## src/rtl/flag_word_arbiter.sv

```systemverilog
// flag_word_arbiter: round-robin arbiter that shares one 96-bit flag-word
// channel between NUM_REQ producers. A grant is held for a whole burst, which
// ends on req_last or on a beat limit. Byte enables mask each word on the way
// through, and the output is a registered valid/ready stage.
module flag_word_arbiter #(
  parameter int NUM_REQ   = 4,
  parameter int MAX_BEATS = 16,
  parameter int WORD_W    = 96
) (
  input  logic                        clk,
  input  logic                        rst,
  input  logic [NUM_REQ-1:0]          req_valid,
  input  logic [NUM_REQ-1:0]          req_last,
  input  logic [NUM_REQ*WORD_W-1:0]   req_data,
  input  logic [NUM_REQ*WORD_W/8-1:0] req_be,
  output logic [NUM_REQ-1:0]          req_ready,
  output logic                        out_valid,
  output logic [WORD_W-1:0]           out_data,
  output logic [2:0]                  out_src,
  output logic                        out_last,
  input  logic                        out_ready
);

  localparam int BYTES = WORD_W / 8;

  typedef enum logic [0:0] {
    IDLE = 1'b0,
    BUSY = 1'b1
  } state_t;

  // Zero every byte whose enable bit is clear. There is no lane-level
  // behaviour; the 32-bit lanes are just groups of four bytes.
  function automatic logic [WORD_W-1:0] apply_be(input logic [WORD_W-1:0] word,
                                                 input logic [BYTES-1:0]  be);
    logic [WORD_W-1:0] res;
    res = {WORD_W{1'b0}};
    for (int k = 0; k < BYTES; k++) begin
      res[8*k +: 8] = word[8*k +: 8] & {8{be[k]}};
    end
    return res;
  endfunction

  state_t              state_r;
  state_t              state_nxt_s;
  logic [2:0]          grant_r;
  logic [2:0]          rr_ptr_r;
  logic [7:0]          beat_cnt_r;
  logic                out_valid_r;
  logic [WORD_W-1:0]   out_data_r;
  logic [2:0]          out_src_r;
  logic                out_last_r;

  logic [7:0]          valid8_s;
  logic [3:0]          sum_s;
  logic [3:0]          cand_s;
  logic                pick_found_s;
  logic [2:0]          pick_idx_s;
  logic [NUM_REQ-1:0]  gmask_s;
  logic                sel_valid_s;
  logic                sel_last_s;
  logic [WORD_W-1:0]   sel_data_s;
  logic [BYTES-1:0]    sel_be_s;
  logic                slot_free_s;
  logic                xfer_s;
  logic                release_s;
  logic [2:0]          rr_next_s;
  logic [NUM_REQ-1:0]  req_ready_s;

  assign valid8_s = 8'(req_valid);

  // Round-robin search: first valid requester starting at rr_ptr, wrapping.
  always_comb begin
    pick_found_s = 1'b0;
    pick_idx_s   = 3'd0;
    sum_s        = 4'd0;
    cand_s       = 4'd0;
    for (int off = 0; off < NUM_REQ; off++) begin
      sum_s  = {1'b0, rr_ptr_r} + 4'(off);
      cand_s = (sum_s >= 4'(NUM_REQ)) ? (sum_s - 4'(NUM_REQ)) : sum_s;
      if (!pick_found_s && valid8_s[cand_s[2:0]]) begin
        pick_found_s = 1'b1;
        pick_idx_s   = cand_s[2:0];
      end else begin
        pick_idx_s   = pick_idx_s;
      end
    end
  end

  // One-hot view of the grant and an AND-OR mux of the granted requester.
  always_comb begin
    gmask_s     = {NUM_REQ{1'b0}};
    sel_valid_s = 1'b0;
    sel_last_s  = 1'b0;
    sel_data_s  = {WORD_W{1'b0}};
    sel_be_s    = {BYTES{1'b0}};
    for (int i = 0; i < NUM_REQ; i++) begin
      gmask_s[i]  = (grant_r == 3'(i));
      sel_valid_s = sel_valid_s | (req_valid[i] & gmask_s[i]);
      sel_last_s  = sel_last_s  | (req_last[i]  & gmask_s[i]);
      sel_data_s  = sel_data_s  | (req_data[WORD_W*i +: WORD_W] & {WORD_W{gmask_s[i]}});
      sel_be_s    = sel_be_s    | (req_be[BYTES*i +: BYTES]     & {BYTES{gmask_s[i]}});
    end
  end

  // The output slot can take a word when empty or being drained this cycle.
  assign slot_free_s = !out_valid_r || out_ready;
  assign xfer_s      = (state_r == BUSY) && sel_valid_s && slot_free_s;
  assign release_s   = sel_last_s || (beat_cnt_r == 8'(MAX_BEATS - 1));
  assign rr_next_s   = (grant_r == 3'(NUM_REQ - 1)) ? 3'd0 : (grant_r + 3'd1);

  // FSM state register.
  always_ff @(posedge clk) begin
    if (rst) begin
      state_r <= IDLE;
    end else begin
      state_r <= state_nxt_s;
    end
  end

  // FSM next state and the per-requester accept; nobody is accepted in IDLE.
  always_comb begin
    state_nxt_s = state_r;
    req_ready_s = {NUM_REQ{1'b0}};
    case (state_r)
      IDLE: begin
        if (pick_found_s) begin
          state_nxt_s = BUSY;
        end else begin
          state_nxt_s = IDLE;
        end
      end
      BUSY: begin
        req_ready_s = gmask_s & {NUM_REQ{slot_free_s}};
        if (xfer_s && release_s) begin
          state_nxt_s = IDLE;
        end else begin
          state_nxt_s = BUSY;
        end
      end
      default: begin
        state_nxt_s = IDLE;
        req_ready_s = {NUM_REQ{1'b0}};
      end
    endcase
  end

  // Grant, round-robin pointer and beat counter bookkeeping.
  always_ff @(posedge clk) begin
    if (rst) begin
      grant_r    <= 3'd0;
      rr_ptr_r   <= 3'd0;
      beat_cnt_r <= 8'd0;
    end else begin
      case (state_r)
        IDLE: begin
          if (pick_found_s) begin
            grant_r    <= pick_idx_s;
            beat_cnt_r <= 8'd0;
          end else begin
            grant_r    <= grant_r;
            beat_cnt_r <= beat_cnt_r;
          end
        end
        BUSY: begin
          if (xfer_s) begin
            beat_cnt_r <= beat_cnt_r + 8'd1;
            if (release_s) begin
              rr_ptr_r <= rr_next_s;
            end else begin
              rr_ptr_r <= rr_ptr_r;
            end
          end else begin
            beat_cnt_r <= beat_cnt_r;
          end
        end
        default: begin
          grant_r    <= 3'd0;
          rr_ptr_r   <= 3'd0;
          beat_cnt_r <= 8'd0;
        end
      endcase
    end
  end

  // Registered output stage: load on transfer, hold while stalled.
  always_ff @(posedge clk) begin
    if (rst) begin
      out_valid_r <= 1'b0;
      out_data_r  <= {WORD_W{1'b0}};
      out_src_r   <= 3'd0;
      out_last_r  <= 1'b0;
    end else if (xfer_s) begin
      out_valid_r <= 1'b1;
      out_data_r  <= apply_be(sel_data_s, sel_be_s);
      out_src_r   <= grant_r;
      out_last_r  <= release_s;
    end else if (out_ready) begin
      out_valid_r <= 1'b0;
    end else begin
      out_valid_r <= out_valid_r;
    end
  end

  assign req_ready = req_ready_s;
  assign out_valid = out_valid_r;
  assign out_data  = out_data_r;
  assign out_src   = out_src_r;
  assign out_last  = out_last_r;

endmodule

```

## config.mk

```make
export PLATFORM = asap7
export DESIGN_NAME = flag_word_arbiter
export DESIGN_NICKNAME = d
export VERILOG_FILES = /design/src/rtl/flag_word_arbiter.sv
export SDC_FILE = /design/constraint.sdc
export NUM_CORES = 1
export LEC_CHECK = 0
export BUFFER_PORTS_ARGS = -buffer_cell BUFx3_ASAP7_75t_R
export CAP_MARGIN = 20
export CORE_MARGIN = 3
export CORE_UTILIZATION = 49
export CORNER = WC
export CTS_CLUSTER_DIAMETER = 25
export CTS_CLUSTER_SIZE = 16
export DETAILED_ROUTE_END_ITERATION = 16
export PLACE_DENSITY = 0.91
export SYNTH_ARGS = -nofsm -noshare
export SYNTH_HDL_FRONTEND = slang
export SYNTH_SLANG_ARGS = --single-unit
```

## constraint.sdc

```tcl
# times in ps, capacitances in fF
create_clock -name clk -period 644 [get_ports clk]
set_clock_uncertainty 5 [all_clocks]
set_input_delay 32.2 -clock clk [delete_from_list [all_inputs] [get_ports clk]]
set_output_delay 32.2 -clock clk [all_outputs]
set_load 2 [all_outputs]
```

# Word level (Yosys, flattened, before mapping)
# Index checks and enable logic that the tools add are counted.
[word_totals]
elab_cells = 120
output_inout_bits = 105
in_bits = 443
ff_bits = 116
[classes]
n_addsub = 9
n_mux = 30
n_lt_le_gt_ge = 8
eq_ne = 6
reduce_logical = 17
bitwise = 42
[op_table]
columns = ["operator", "count"]
rows = [
  ["$and A96 B96 Y96", 4],
  ["$or A96 B96 Y96", 3],
  ["$and A8 B8 Y8", 12],
  ["$and A12 B12 Y12", 4],
  ["$or A12 B12 Y12", 3],
  ["$mux W3", 9],
  ["$lt A3 B4 Y1 const B", 4],
  ["$mux W8", 2],
  ["$pmux W8 S2", 1],
  ["$bmux W1 S3", 4],
  ["$ge A4 B3 Y1 const B", 3],
  ["$mux W1", 12],
  ["$sub A3 B3 Y3 const B", 4],
  ["$add A3 B2 Y4 const B", 2],
  ["$add A8 B1 Y8 const B", 1],
  ["$and A1 B1 Y1", 8],
  ["$eq A8 B4 Y1 const B", 1],
  ["$eq A3 B2 Y1 const B", 2],
  ["$logic_and A1 B1 Y1", 6],
  ["$or A1 B1 Y1", 6],
  ["$add A3 B1 Y4 const B", 1],
  ["$and A4 B4 Y4", 1],
  ["$logic_not A1 Y1", 4],
  ["$mux W4", 1],
  ["12 further kinds", 14],
]

# Longest topological paths before layout
# Gate-level depths: netlist of run 1.
[logic_depth]
depth_word = 16
depth_mapped = 10
depth_no_buf = 6

# Least setup slack after synthesis of run 1
# Ideal clock, no wire load.
[synth_path]
path_kind = "reg2reg"
from = "reg grant_r[1]"
to = "reg out_data_r[84] (netlist: out_data[84])"
n_path_buf = 3
path_slack_ps = 170.7
required_time_ps = 609.0
stages_incl_launch_ff = 10
setup_time_ps = 30.0
period_less_slack_ps = 473.3
arrival_ps = 438.3
cell_sequence = "DFFHQNx1 -> INVx1 -> OA211x2 -> OR3x1 -> BUFx3 -> BUFx12f -> BUFx6f -> OR4x1 -> OA21x2 -> NOR2x2"
[synth_between]
elab_chain_cells = 7
word_cells_on_any_way = 28
classes_between = "3 x eq/ne; 22 x bitwise; 3 x reduce/logical"
[synth_lines]
columns = ["item", "line", "source"]
rows = [
  ["start: declaration", "45", "logic [2:0] grant_r;"],
  ["start signal: assignment", "157", "grant_r <= pick_idx_s;"],
  ["start signal: assignment", "160", "grant_r <= grant_r;"],
  ["$eq A3 B1 Y1 / $logic_not A3 Y1 (equally long branches)", "97", "gmask_s[i] = (grant_r == 3'(i));"],
  ["$and A1 B1 Y1", "98", "sel_valid_s = sel_valid_s | (req_valid[i] & gmask_s[i]);"],
  ["$or A1 B1 Y1 (3 in a row)", "98", ""],
  ["$logic_and A1 B1 Y1 (2 in a row)", "107", "assign xfer_s = (state_r == BUSY) && sel_valid_s && slot_free_s;"],
  ["end signal: assignment", "189", "out_data_r <= {WORD_W{1'b0}};"],
  ["end signal: assignment", "194", "out_data_r <= apply_be(sel_data_s, sel_be_s);"],
  ["end: declaration", "49", "logic [WORD_W-1:0] out_data_r;"],
]
# Parallel ways exist; a longest one is shown, timed or not.
# A chain may end at the register's enable or synchronous reset.

# Worst setup path in the final report of run 1
[layout_path]
from = "reg grant_r[1]"
to = "reg out_data_r[13] (netlist: out_data[13])"
# Same word-level chain as after synthesis.

==> impl_metrics.toml, run 1 <==
[sta]
worst_hold_margin_ps = 6.75
setup_viol = 0
timing_worst_slew_pin_value_ps = 352
post-route-period-util = 0.998
rsz_0062_raised_after_global_routing = "false"
timing.setup.tns_ps = 0
max-slew-margin-rel = -0.0998
final_period_minus_worst_setup_slack_ps = 643
report.final.slew_viol_count = 40
maxClockFrequency_mhz = 1560
timing_hold_violations_final = 0

[drt]
wl_m3_um = 2220
m2_length_um = 1610
routed_wl_um = 5870
wire_per_inst_um = 2.92
dr_total_vias = 14500
avgViaCountPerCell = 7.22
drc_errors = 0
drt_pre_antenna_iters = 4
m4_length_um = 1190
drtIter0Drc = 421
ant_nets = 0

[final_layout]
layout_commonest_cell = "BUFx3_ASAP7_75t_R"
share_of_post_route_cells_with_drive_strength_above_1 = 0.515
antenna_cells = 0
area_growth_syn_to_layout_pct = 36.4
layout.cells.most_common_list = "BUFx3_ASAP7_75t_R (552), INVx1_ASAP7_75t_R (319), NAND2x1_ASAP7_75t_R (215), OA211x2_ASAP7_75t_R (214), DFFHQNx1_ASAP7_75t_R (112)"
number_of_nets_in_the_finished_design = 2315
layout.filler_cells = 1451
layout.cell_area.non_filler_sq_um = 194

[power_and_ir_drop]
internal_power_uw = 532
cellLeakagePower_uw = 2.69
total_switching_power_uw = 252
netSwitchingFraction = 0.320
vdd.ir_drop.worst_mv = 1.68
power_frac_clock = 0.312
power.sequential.fraction = 0.257
p_per_area_nw_per_um2 = 4050
p_comb_frac = 0.431

[clock_tree]
cts_root_buffer = "BUFx4_ASAP7_75t_R"
ctsHtreeMaxLevel = 4
cts_repair_resize_count = 0
cts_inserted_buffers = 17
tritoncts = "done"
cts.clk_slew.worst_paths_ps = 25
clock_latency_reported_for_the_late_side_of_the_worst_skew_pair_ps = 122
cts_hold_buf = 9
clock_sink_count = 114
setup_repair_bufs_after_cts = 0
cts_max_path_buffers = 2

[die]
die_area_sq_um = 531
ios = 548
floorplan.rows = 62
floorplan.die.height_um = 23.1
placeableCoreArea_sq_um = 285
die_width_um = 23.1
start_util = 0.500

[critical_path]
timing.critical_path.to_type = "flip-flop"
cp.arrival_ps = 732
worst_r2r_endpoint = "out_data[13]"
rrSetupSlack_ps = 1
critical-path-top-delay-family = "compound AO/OA/AOI/OAI gates"
critical_path.startpoint_type = "flip-flop"
worst_reg_to_reg_cells = 7
crit_buf_inv = 2
critical_path.startpoint = "grant_r[1]"
peak_fanout_along_the_critical_path = 94
cp_slowest_cell = "OA211x2_ASAP7_75t_R"
criticalPathCategory = "reg -> reg"
path_cells = "INVx4, BUFx6f, OA211x2, AO21x1, OR4x1, OA21x2, NOR2x1"
critPathMaxStageDelay_ps = 145
cp_data_required_time_ps = 734
startpoint_of_the_lowest_slack_register_to_register_path = "grant_r[1]"

[yosys]
synth_seq_cells = 114
synth_fp_nets = 1844
netlist_area_sq_um = 142
synth.top_cells.by_area = "DFFHQNx1_ASAP7_75t_R (23%), OA211x2_ASAP7_75t_R (18%), NAND2x1_ASAP7_75t_R (13%), INVx1_ASAP7_75t_R (9.9%), OR4x1_ASAP7_75t_R (7.2%)"
synth.largest_area_cell = "DFFHQNx1_ASAP7_75t_R"
ys_types = 32
synth_seq_area_share = 0.233
synthCells = 1401
synth_area_per_cell_sq_um = 0.102
yosys_warning_total = 1
netlist.area_leader.share = 0.233

[min_path]
timing.hold.worst.start = "req_data[326]"
hold_end = "out_data[38]"
worst_hold_path_type = "in -> reg"
min_delay_path_depth = 6

[status]
status = "finished, violations left"
violations_in_the_final_reports = "max-slew violations"

[global_routing]
grt_first_pass_wirelength_um = 8180
largest_net_degree_at_the_start_of_global_routing = 95
grt_use_total = 0.126
first_global_vias = 13300
grt_overflow = 0

[place]
port-buffer-count = 546
detailed_place.area_sq_um = 186
finalWeightedCongestion = 0.627
hpwl_um = 4810

[job]
maxCapViolations = 0
==> power groups by stage <==
stage | combinational (uW) | sequential [uW] | clock (uW)
final | 339 | 202 | 245
after global routing | 353 | 203 | 252
after CTS | 337 | 202 | 247
after detailed placement | 335 | 208 | 0
after global placement | 332 | 208 | 0
after floorplan | 251 | 203 | 0
==> synthesized netlist by cell type <==
cell type / instances
AOI221x1_ASAP7_75t_R: 1
AO21x1_ASAP7_75t_R: 30
AOI22x1_ASAP7_75t_R: 1
NOR2x2_ASAP7_75t_R: 16
OA211x2_ASAP7_75t_R: 214
AO32x1_ASAP7_75t_R: 2
BUFx2_ASAP7_75t_R: 107
OR3x1_ASAP7_75t_R: 5
AO22x1_ASAP7_75t_R: 2
AND4x1_ASAP7_75t_R: 3
BUFx3_ASAP7_75t_R: 13
OR5x1_ASAP7_75t_R: 1
NOR2x1_ASAP7_75t_R: 86
AND3x1_ASAP7_75t_R: 9
AO31x2_ASAP7_75t_R: 1
TIELOx1_ASAP7_75t_R: 1
BUFx6f_ASAP7_75t_R: 3
OA21x2_ASAP7_75t_R: 100
OR2x2_ASAP7_75t_R: 16
AO221x1_ASAP7_75t_R: 3
XOR2x2_ASAP7_75t_R: 1
OR4x1_ASAP7_75t_R: 101
XNOR2x2_ASAP7_75t_R: 1
AOI211x1_ASAP7_75t_R: 1
DFFHQNx1_ASAP7_75t_R: 114
NOR3x1_ASAP7_75t_R: 1
BUFx12f_ASAP7_75t_R: 2
AND2x2_ASAP7_75t_R: 9
NAND2x1_ASAP7_75t_R: 215
INVx1_ASAP7_75t_R: 321
OAI21x1_ASAP7_75t_R: 16
AOI21x1_ASAP7_75t_R: 5
==> cells by family after synthesis <==
logic type | share of synthesized area
flops | 0.233
other cells | 0.000307
xor+xnor | 0.00225
simple gates | 0.302
buf+inv | 0.168
compound gates | 0.294
==> routing by layer <==
metal  share of wire  global-route usage  up-vias
M7                 0                   0        -
M6                 0                   0        0
M5              0.14               0.104        4
M4              0.20              0.0994      411
M3              0.38               0.205     1400
M2              0.27               0.226     7148
M1                 -                   -     5541
==> cell type report <==
class	count	area, sq um	share of cell area
clock buffer	25	6.08	0.0313
clock inverter	7	1.14	0.00585
inverter	321	14.1	0.0726
multi-input combinational	840	85.2	0.439
sequential	114	33.3	0.171
tap	124	3.62	0.0186
tie	1	0.0437	0.000225
timing repair buffer	577	50.8	0.261
==> worst min-delay path: cells and delay by family <==
kind                   cells  cell delay [ps]
and+or+nand+nor            2               34
buffers and inverters      2               31
AOI/OAI and AO/OA          2               59
==> metrics by stage <==
| stage | utilization | setup WS, ps | power, uW | std cells |
|---|---|---|---|---|
| final | 0.682 | 1.23 | 787 | 2009 |
| after detailed placement | 0.655 | 91.4 | 543 | 1968 |
| after CTS | 0.682 | 87.5 | 786 | 2009 |
| after global routing | 0.682 | 53.6 | 808 | 2009 |
| after floorplan | - | 171 | 455 | 1401 |
| after global placement | 0.655 | 98.6 | 539 | 1968 |
==> how the worst max path moves through the flow <==
stage / to / slack, ps / cells after the start
final: out_data[13] / 1 / 7
after global routing: out_data[2] / 54 / 7
after CTS: req_ready[0] / 87 / 3
after detailed placement: out_data[6] / 91 / 7
after global placement: out_data[1] / 99 / 7
after floorplan: out_data[84] / 171 / 9
==> flip-flops by register name, indices dropped and copies added, names as in the netlist <==
signal	count
state_r	1
rr_ptr_r	3
out_data	96
grant_r	2
out_src	2
out_valid	1
beat_cnt_r	8
out_last	1
Power figures use the tool's default switching activity.
==> run 2, diff against run 1 <==
CELL_PAD_IN_SITES_DETAIL_PLACEMENT = 1   (was unset)
CELL_PAD_IN_SITES_GLOBAL_PLACEMENT = 2   (was unset)
CORE_UTILIZATION = 27   (was 49)
==> impl_metrics.toml, run 2 (synthesis gave the netlist of run 1 again) <==
[power_and_ir_drop]
p_comb_frac = 0.411
total_switching_power_uw = 260
power_frac_clock = 0.347
p_per_area_nw_per_um2 = 4260
power.sequential.fraction = 0.241
internal_power_uw = 575
vdd.ir_drop.worst_mv = 1.71
netSwitchingFraction = 0.310
cellLeakagePower_uw = 2.73

[clock_tree]
cts_repair_resize_count = 0
ctsHtreeMaxLevel = 4
clock_sink_count = 114
cts.clk_slew.worst_paths_ps = 18
clock_latency_reported_for_the_late_side_of_the_worst_skew_pair_ps = 116
cts_inserted_buffers = 17
cts_root_buffer = "BUFx8_ASAP7_75t_R"
tritoncts = "done"
cts_max_path_buffers = 2

[critical_path]
worst_r2r_endpoint = "out_data[25]"
cp_data_required_time_ps = 607
criticalPathCategory = "reg -> out"
path_cells = "BUFx6f, BUFx2, OR3x1, INVx1, BUFx3"
critical_path.startpoint = "grant_r[0]"
peak_fanout_along_the_critical_path = 39
critical_path.startpoint_type = "flip-flop"
startpoint_of_the_lowest_slack_register_to_register_path = "grant_r[0]"
cp.arrival_ps = 550
critical-path-top-delay-family = "buffers and inverters"
rrSetupSlack_ps = 61
crit_cells = 5
timing.critical_path.to_type = "output port"
critPathMaxStageDelay_ps = 135
crit_buf_inv = 4
cp_slowest_cell = "DFFHQNx3_ASAP7_75t_R"
worst_reg_to_reg_cells = 7
critPathCapture = "req_ready[3]"

[global_routing]
largest_net_degree_at_the_start_of_global_routing = 96
first_global_vias = 13900
grt_first_pass_wirelength_um = 9040
grt_use_total = 0.0907
grt_overflow = 0

[sta]
timing.setup.tns_ps = 0
timing_worst_slew_pin_value_ps = 277
final_period_minus_worst_setup_slack_ps = 587
rsz_0062_raised_after_global_routing = "false"
timing_hold_violations_final = 0
post-route-period-util = 0.912
max-slew-margin-rel = 0.134
setup_viol = 0
report.final.slew_viol_count = 0
maxClockFrequency_mhz = 1700

[drt]
ant_nets = 0
wire_per_inst_um = 3.20
drtIter0Drc = 325
avgViaCountPerCell = 7.03
routed_wl_um = 6570
dr_total_vias = 14400
drt_pre_antenna_iters = 4
drc_errors = 0

[final_layout]
number_of_nets_in_the_finished_design = 2316
antenna_cells = 0
share_of_post_route_cells_with_drive_strength_above_1 = 0.515
layout_commonest_cell = "BUFx3_ASAP7_75t_R"
largest_register_ff_count = 96
layout.cell_area.non_filler_sq_um = 197
layout.filler_cells = 3437
layout.cells.most_common_list = "BUFx3_ASAP7_75t_R (551), INVx1_ASAP7_75t_R (319), NAND2x1_ASAP7_75t_R (215), OA211x2_ASAP7_75t_R (214), DFFHQNx1_ASAP7_75t_R (112)"
area_growth_syn_to_layout_pct = 38.1

[die]
placeableCoreArea_sq_um = 519
start_util = 0.274
die_width_um = 29.0
ios = 548
floorplan.rows = 84
die_area_sq_um = 839
floorplan.die.height_um = 29.0

[status]
status = "completed"

[place]
port-buffer-count = 546
detailed_place.area_sq_um = 188
hpwl_um = 5360
finalWeightedCongestion = 0.592

[job]
maxCapViolations = 0

[min_path]
min_delay_path_depth = 6
worst_hold_path_type = "in -> reg"
-- run 2: changes by cell type in the layout (fill, tap and decap cells not counted), sizes merged --
| cell | previous run | this run |
|---|---|---|
| BUF | 602 | 607 |
| CKINVDC | 2 | 0 |
| INV | 326 | 324 |
-- run 2: worst reg2reg max path, delay by kind of cell (launching register included) --
kind,cells,stage delay (ps)
simple gates,3,228
flops,1,119
compound gates,3,116
buf+inv,1,89
-- run 2: worst min-delay path by stage --
stage | endpoint | from
CTS | out_valid | out_ready
global placement | out_valid | out_ready
global route | out_data[45] | req_data[45]
finish | out_data[40] | req_data[136]
detailed placement | out_valid | out_ready
floorplan | out_valid | out_ready
-- run 2: routing by layer --
layer / part of all wire / global-route usage / routed length (um)
M2: 0.34 / 0.173 / 2230
M7: 0.00061 / 0 / 4
M5: 0.14 / 0.0758 / 940
M3: 0.35 / 0.139 / 2320
M4: 0.16 / 0.0696 / 1070
M6: 0.00061 / 0 / 4
-- run 2: timing repair --
action | CTS | global route
hold buffers | 5 | 0
setup buffers | 0 | 2
endpoints found under the hold margin | 24 | 0
endpoints found under the setup margin | 0 | 8
-- run 2: through the flow --
step / cells / hold slack (ps) / util / setup WS [ps] / power (uW)
2_1_floorplan: 1401 / 59.4 / - / 171 / 455
3_3_place_gp: 2015 / 83.4 / 0.362 / 74.3 / 550
3_5_place_dp: 2015 / 83.8 / 0.362 / 64.7 / 553
4_1_cts: 2052 / 4.33 / 0.379 / 51.4 / 846
5_1_grt: 2054 / 2.02 / 0.379 / 38.3 / 870
6_report: 2054 / 7.80 / 0.379 / 57.0 / 838
-- run 2: final cells by class --
class                           count  area, sq um  area share
Clock buffer                       29         7.89      0.0401
Clock inverter                      3        0.219     0.00111
Multi-Input combinational cell    840         85.2       0.433
Tie cell                            1       0.0437    0.000222
Tap cell                          168         4.90      0.0249
Inverter                          321         14.1      0.0717
Timing Repair Buffer              578         51.1       0.260
Sequential cell                   114         33.3       0.169
-- run 2: power by group through the flow --
stage	clock network, uW	logic [uW]	registers (uW)
after floorplan	0	251	203
after global placement	0	342	208
after detailed placement	0	345	208
after CTS	296	347	203
after global routing	305	362	203
final	291	345	202
==> run 3, diff against run 2 <==
ABC_AREA = 1   (was unset)
CORE_UTILIZATION = 26   (was 27)
GPL_TIMING_DRIVEN = 0   (was unset)
PLACE_DENSITY = 0.89   (was 0.91)
==> impl_metrics.toml, run 3 <==
[place]
port-buffer-count = 545
hpwl_um = 6030
finalWeightedCongestion = 0.600

[critical_path]
critical_path.startpoint_type = "flip-flop"
critical_path.startpoint = "grant_r[0]"
worst_r2r_endpoint = "out_data[23]"
timing.critical_path.to_type = "output port"
criticalPathCategory = "reg -> out"
cp_data_required_time_ps = 607
worst_reg_to_reg_cells = 11
cp.arrival_ps = 568
rrSetupSlack_ps = 41
startpoint_of_the_lowest_slack_register_to_register_path = "grant_r[0]"
peak_fanout_along_the_critical_path = 19

[yosys]
yosysMostFrequentCell = "NAND2x1_ASAP7_75t_R"
synth-async-reset-ratio = 0
synth_fp_nets = 1424
netlist_area_sq_um = 121
ys_types = 31
synth.top_cells.by_area = "DFFHQNx1_ASAP7_75t_R (27%), AO22x1_ASAP7_75t_R (16%), NAND2x1_ASAP7_75t_R (13%), AOI21x1_ASAP7_75t_R (11%), AO221x1_ASAP7_75t_R (8.7%)"
postSynth.topFlopCell = "DFFHQNx1_ASAP7_75t_R"
synth.largest_area_cell = "DFFHQNx1_ASAP7_75t_R"
synth_seq_area_share = 0.275
synth_area_per_cell_sq_um = 0.123
synth_seq_cells = 114
post_synth_xor_area_fraction = 0.00663
synth_compound_area_frac = 0.422
synth_adder_area_share = 0
synth_common_cells = "NAND2x1_ASAP7_75t_R (185), AO22x1_ASAP7_75t_R (146), AOI21x1_ASAP7_75t_R (116), INVx1_ASAP7_75t_R (116), DFFHQNx1_ASAP7_75t_R (114)"
yosys_warning_total = 1
synthCells = 981
synth_comb_area_leader = "compound AO/OA/AOI/OAI gates"
netlist.area_leader.share = 0.275
post_synth_and_or_nand_nor_area_fraction = 0.181

[power_and_ir_drop]
p_per_area_nw_per_um2 = 4240
cellLeakagePower_uw = 2.72
vdd.ir_drop.worst_mv = 2.24

[clock_tree]
cts_inserted_buffers = 17
cts_max_path_buffers = 2
clock_sink_count = 114
clock_latency_reported_for_the_late_side_of_the_worst_skew_pair_ps = 115
cts_root_buffer = "BUFx8_ASAP7_75t_R"
cts.clk_slew.worst_paths_ps = 17
tritoncts = "done"
ctsHtreeMaxLevel = 4

[die]
die_area_sq_um = 760
start_util = 0.267
floorplan.die.height_um = 27.6
ios = 548
floorplan.rows = 78
die_width_um = 27.6
placeableCoreArea_sq_um = 453

[drt]
routed_wl_um = 7280
wire_per_inst_um = 3.71
avgViaCountPerCell = 7.14
drc_errors = 0
dr_total_vias = 14000
drt_pre_antenna_iters = 4
ant_nets = 0
drtIter0Drc = 337

[global_routing]
grt_overflow = 0
first_global_vias = 13700
grt_use_total = 0.111
largest_net_degree_at_the_start_of_global_routing = 20
grt_first_pass_wirelength_um = 9750

[sta]
max-slew-margin-rel = 0.339
timing_hold_violations_final = 0
worst_hold_margin_ps = 4.10
rsz_0062_raised_after_global_routing = "false"
report.final.slew_viol_count = 0
maxClockFrequency_mhz = 1650
timing_worst_slew_pin_value_ps = 211
timing.setup.tns_ps = 0
setup_viol = 0
final_period_minus_worst_setup_slack_ps = 605
post-route-period-util = 0.940

[min_path]
min_delay_path_depth = 5
hold_end = "out_data[65]"
worst_hold_path_type = "in -> reg"
timing.hold.worst.start = "req_data[65]"

[final_layout]
layout.area.seq_sq_um = 33.2
multi_input_logic_area_sq_um = 73.8
layout.cells.most_common_list = "BUFx3_ASAP7_75t_R (554), BUFx2_ASAP7_75t_R (323), NAND2x1_ASAP7_75t_R (185), AO22x1_ASAP7_75t_R (146)"
layout_commonest_cell = "BUFx3_ASAP7_75t_R"
number_of_nets_in_the_finished_design = 2239
layout.filler_cells = 3112
largest_register_ff_count = 96
share_of_post_route_cells_with_drive_strength_above_1 = 0.536
area_growth_syn_to_layout_pct = 64.1
finish.utilization = 0.438
antenna_cells = 0

[status]
status = "completed"

[job]
maxCapViolations = 0
run 3: cell types whose count changed after synthesis, moves of 30 or more:
cell and change:
AOI21x1_ASAP7_75t_R +111, AO22x1_ASAP7_75t_R +144, OR4x1_ASAP7_75t_R -99, INVx1_ASAP7_75t_R -205, NOR2x1_ASAP7_75t_R -67, OA21x2_ASAP7_75t_R -80
AO221x1_ASAP7_75t_R +69, OA211x2_ASAP7_75t_R -210, NAND2x1_ASAP7_75t_R -30, BUFx2_ASAP7_75t_R -37
run 3: worst max-delay path by stage:
stage | end | slack, ps | cells past startpoint
2_1_floorplan | state_r | 205 | 10
3_3_place_gp | req_ready[1] | 85 | 8
3_5_place_dp | req_ready[1] | 84 | 8
4_1_cts | req_ready[0] | 2 | 7
5_1_grt | out_data[23] | 13 | 10
6_report | req_ready[0] | 39 | 7
run 3: repair_timing:
| action | 4_1_cts | 5_1_grt |
|---|---|---|
| setup buffers | 2 | 0 |
| endpoints found under the setup margin | 4 | 13 |
| resized for setup | 0 | 2 |
| hold endpoints to repair | 100 | 0 |
| cloned | 0 | 0 |
| hold buffers | 254 | 0 |
run 3: where the power goes:
group          switching, uW  internal [uW]  leakage (uW)
clock network           80.1            171         0.145
registers               4.63            189         0.291
logic                    197            195          2.28
total                    282            556          2.72
run 3: layer usage:
metal	vias to the layer above	track usage	wire, um
M4	352	0.0943	1320
M3	1148	0.192	2880
M2	7419	0.200	2370
M6	0	0	4
M1	5087	-	-
M7	-	0	0
M5	6	0.0665	710
run 3: kinds of logic after synthesis:
kind of cell | after synthesis
compound gates | 405
simple gates | 238
buf+inv | 218
flops | 114
xor+xnor | 5
other cells | 1
run 3: metrics by stage:
| stage | std cells | cell area (sq um) | power [uW] | setup WS, ps |
|---|---|---|---|---|
| 2_1_floorplan | 981 | 121 | 414 | 205 |
| 3_3_place_gp | 1682 | 173 | 541 | 85.3 |
| 3_5_place_dp | 1682 | 173 | 542 | 83.9 |
| 4_1_cts | 1964 | 198 | 844 | 2.01 |
| 5_1_grt | 1963 | 198 | 868 | 13.5 |
| 6_report | 1963 | 198 | 841 | 38.8 |
run 3: final cells by class:
class                           instances  area share
Sequential cell                       114       0.168
Timing Repair Buffer                  801       0.334
Clock inverter                          2    0.000735
Inverter                              123      0.0277
Multi-Input combinational cell        648       0.372
Tie cell                                1    0.000220
Tap cell                              156      0.0229
Buffer                                 90      0.0405
Clock buffer                           28      0.0341
run 3: critical path, stage by stage, from the launching register on:
cell,delay [ps]
DFFHQNx1_ASAP7_75t_R,99
BUFx2_ASAP7_75t_R,47
AND2x2_ASAP7_75t_R,34
BUFx3_ASAP7_75t_R,61
BUFx2_ASAP7_75t_R,72
OA211x2_ASAP7_75t_R,69
BUFx2_ASAP7_75t_R,30
BUFx3_ASAP7_75t_R,30
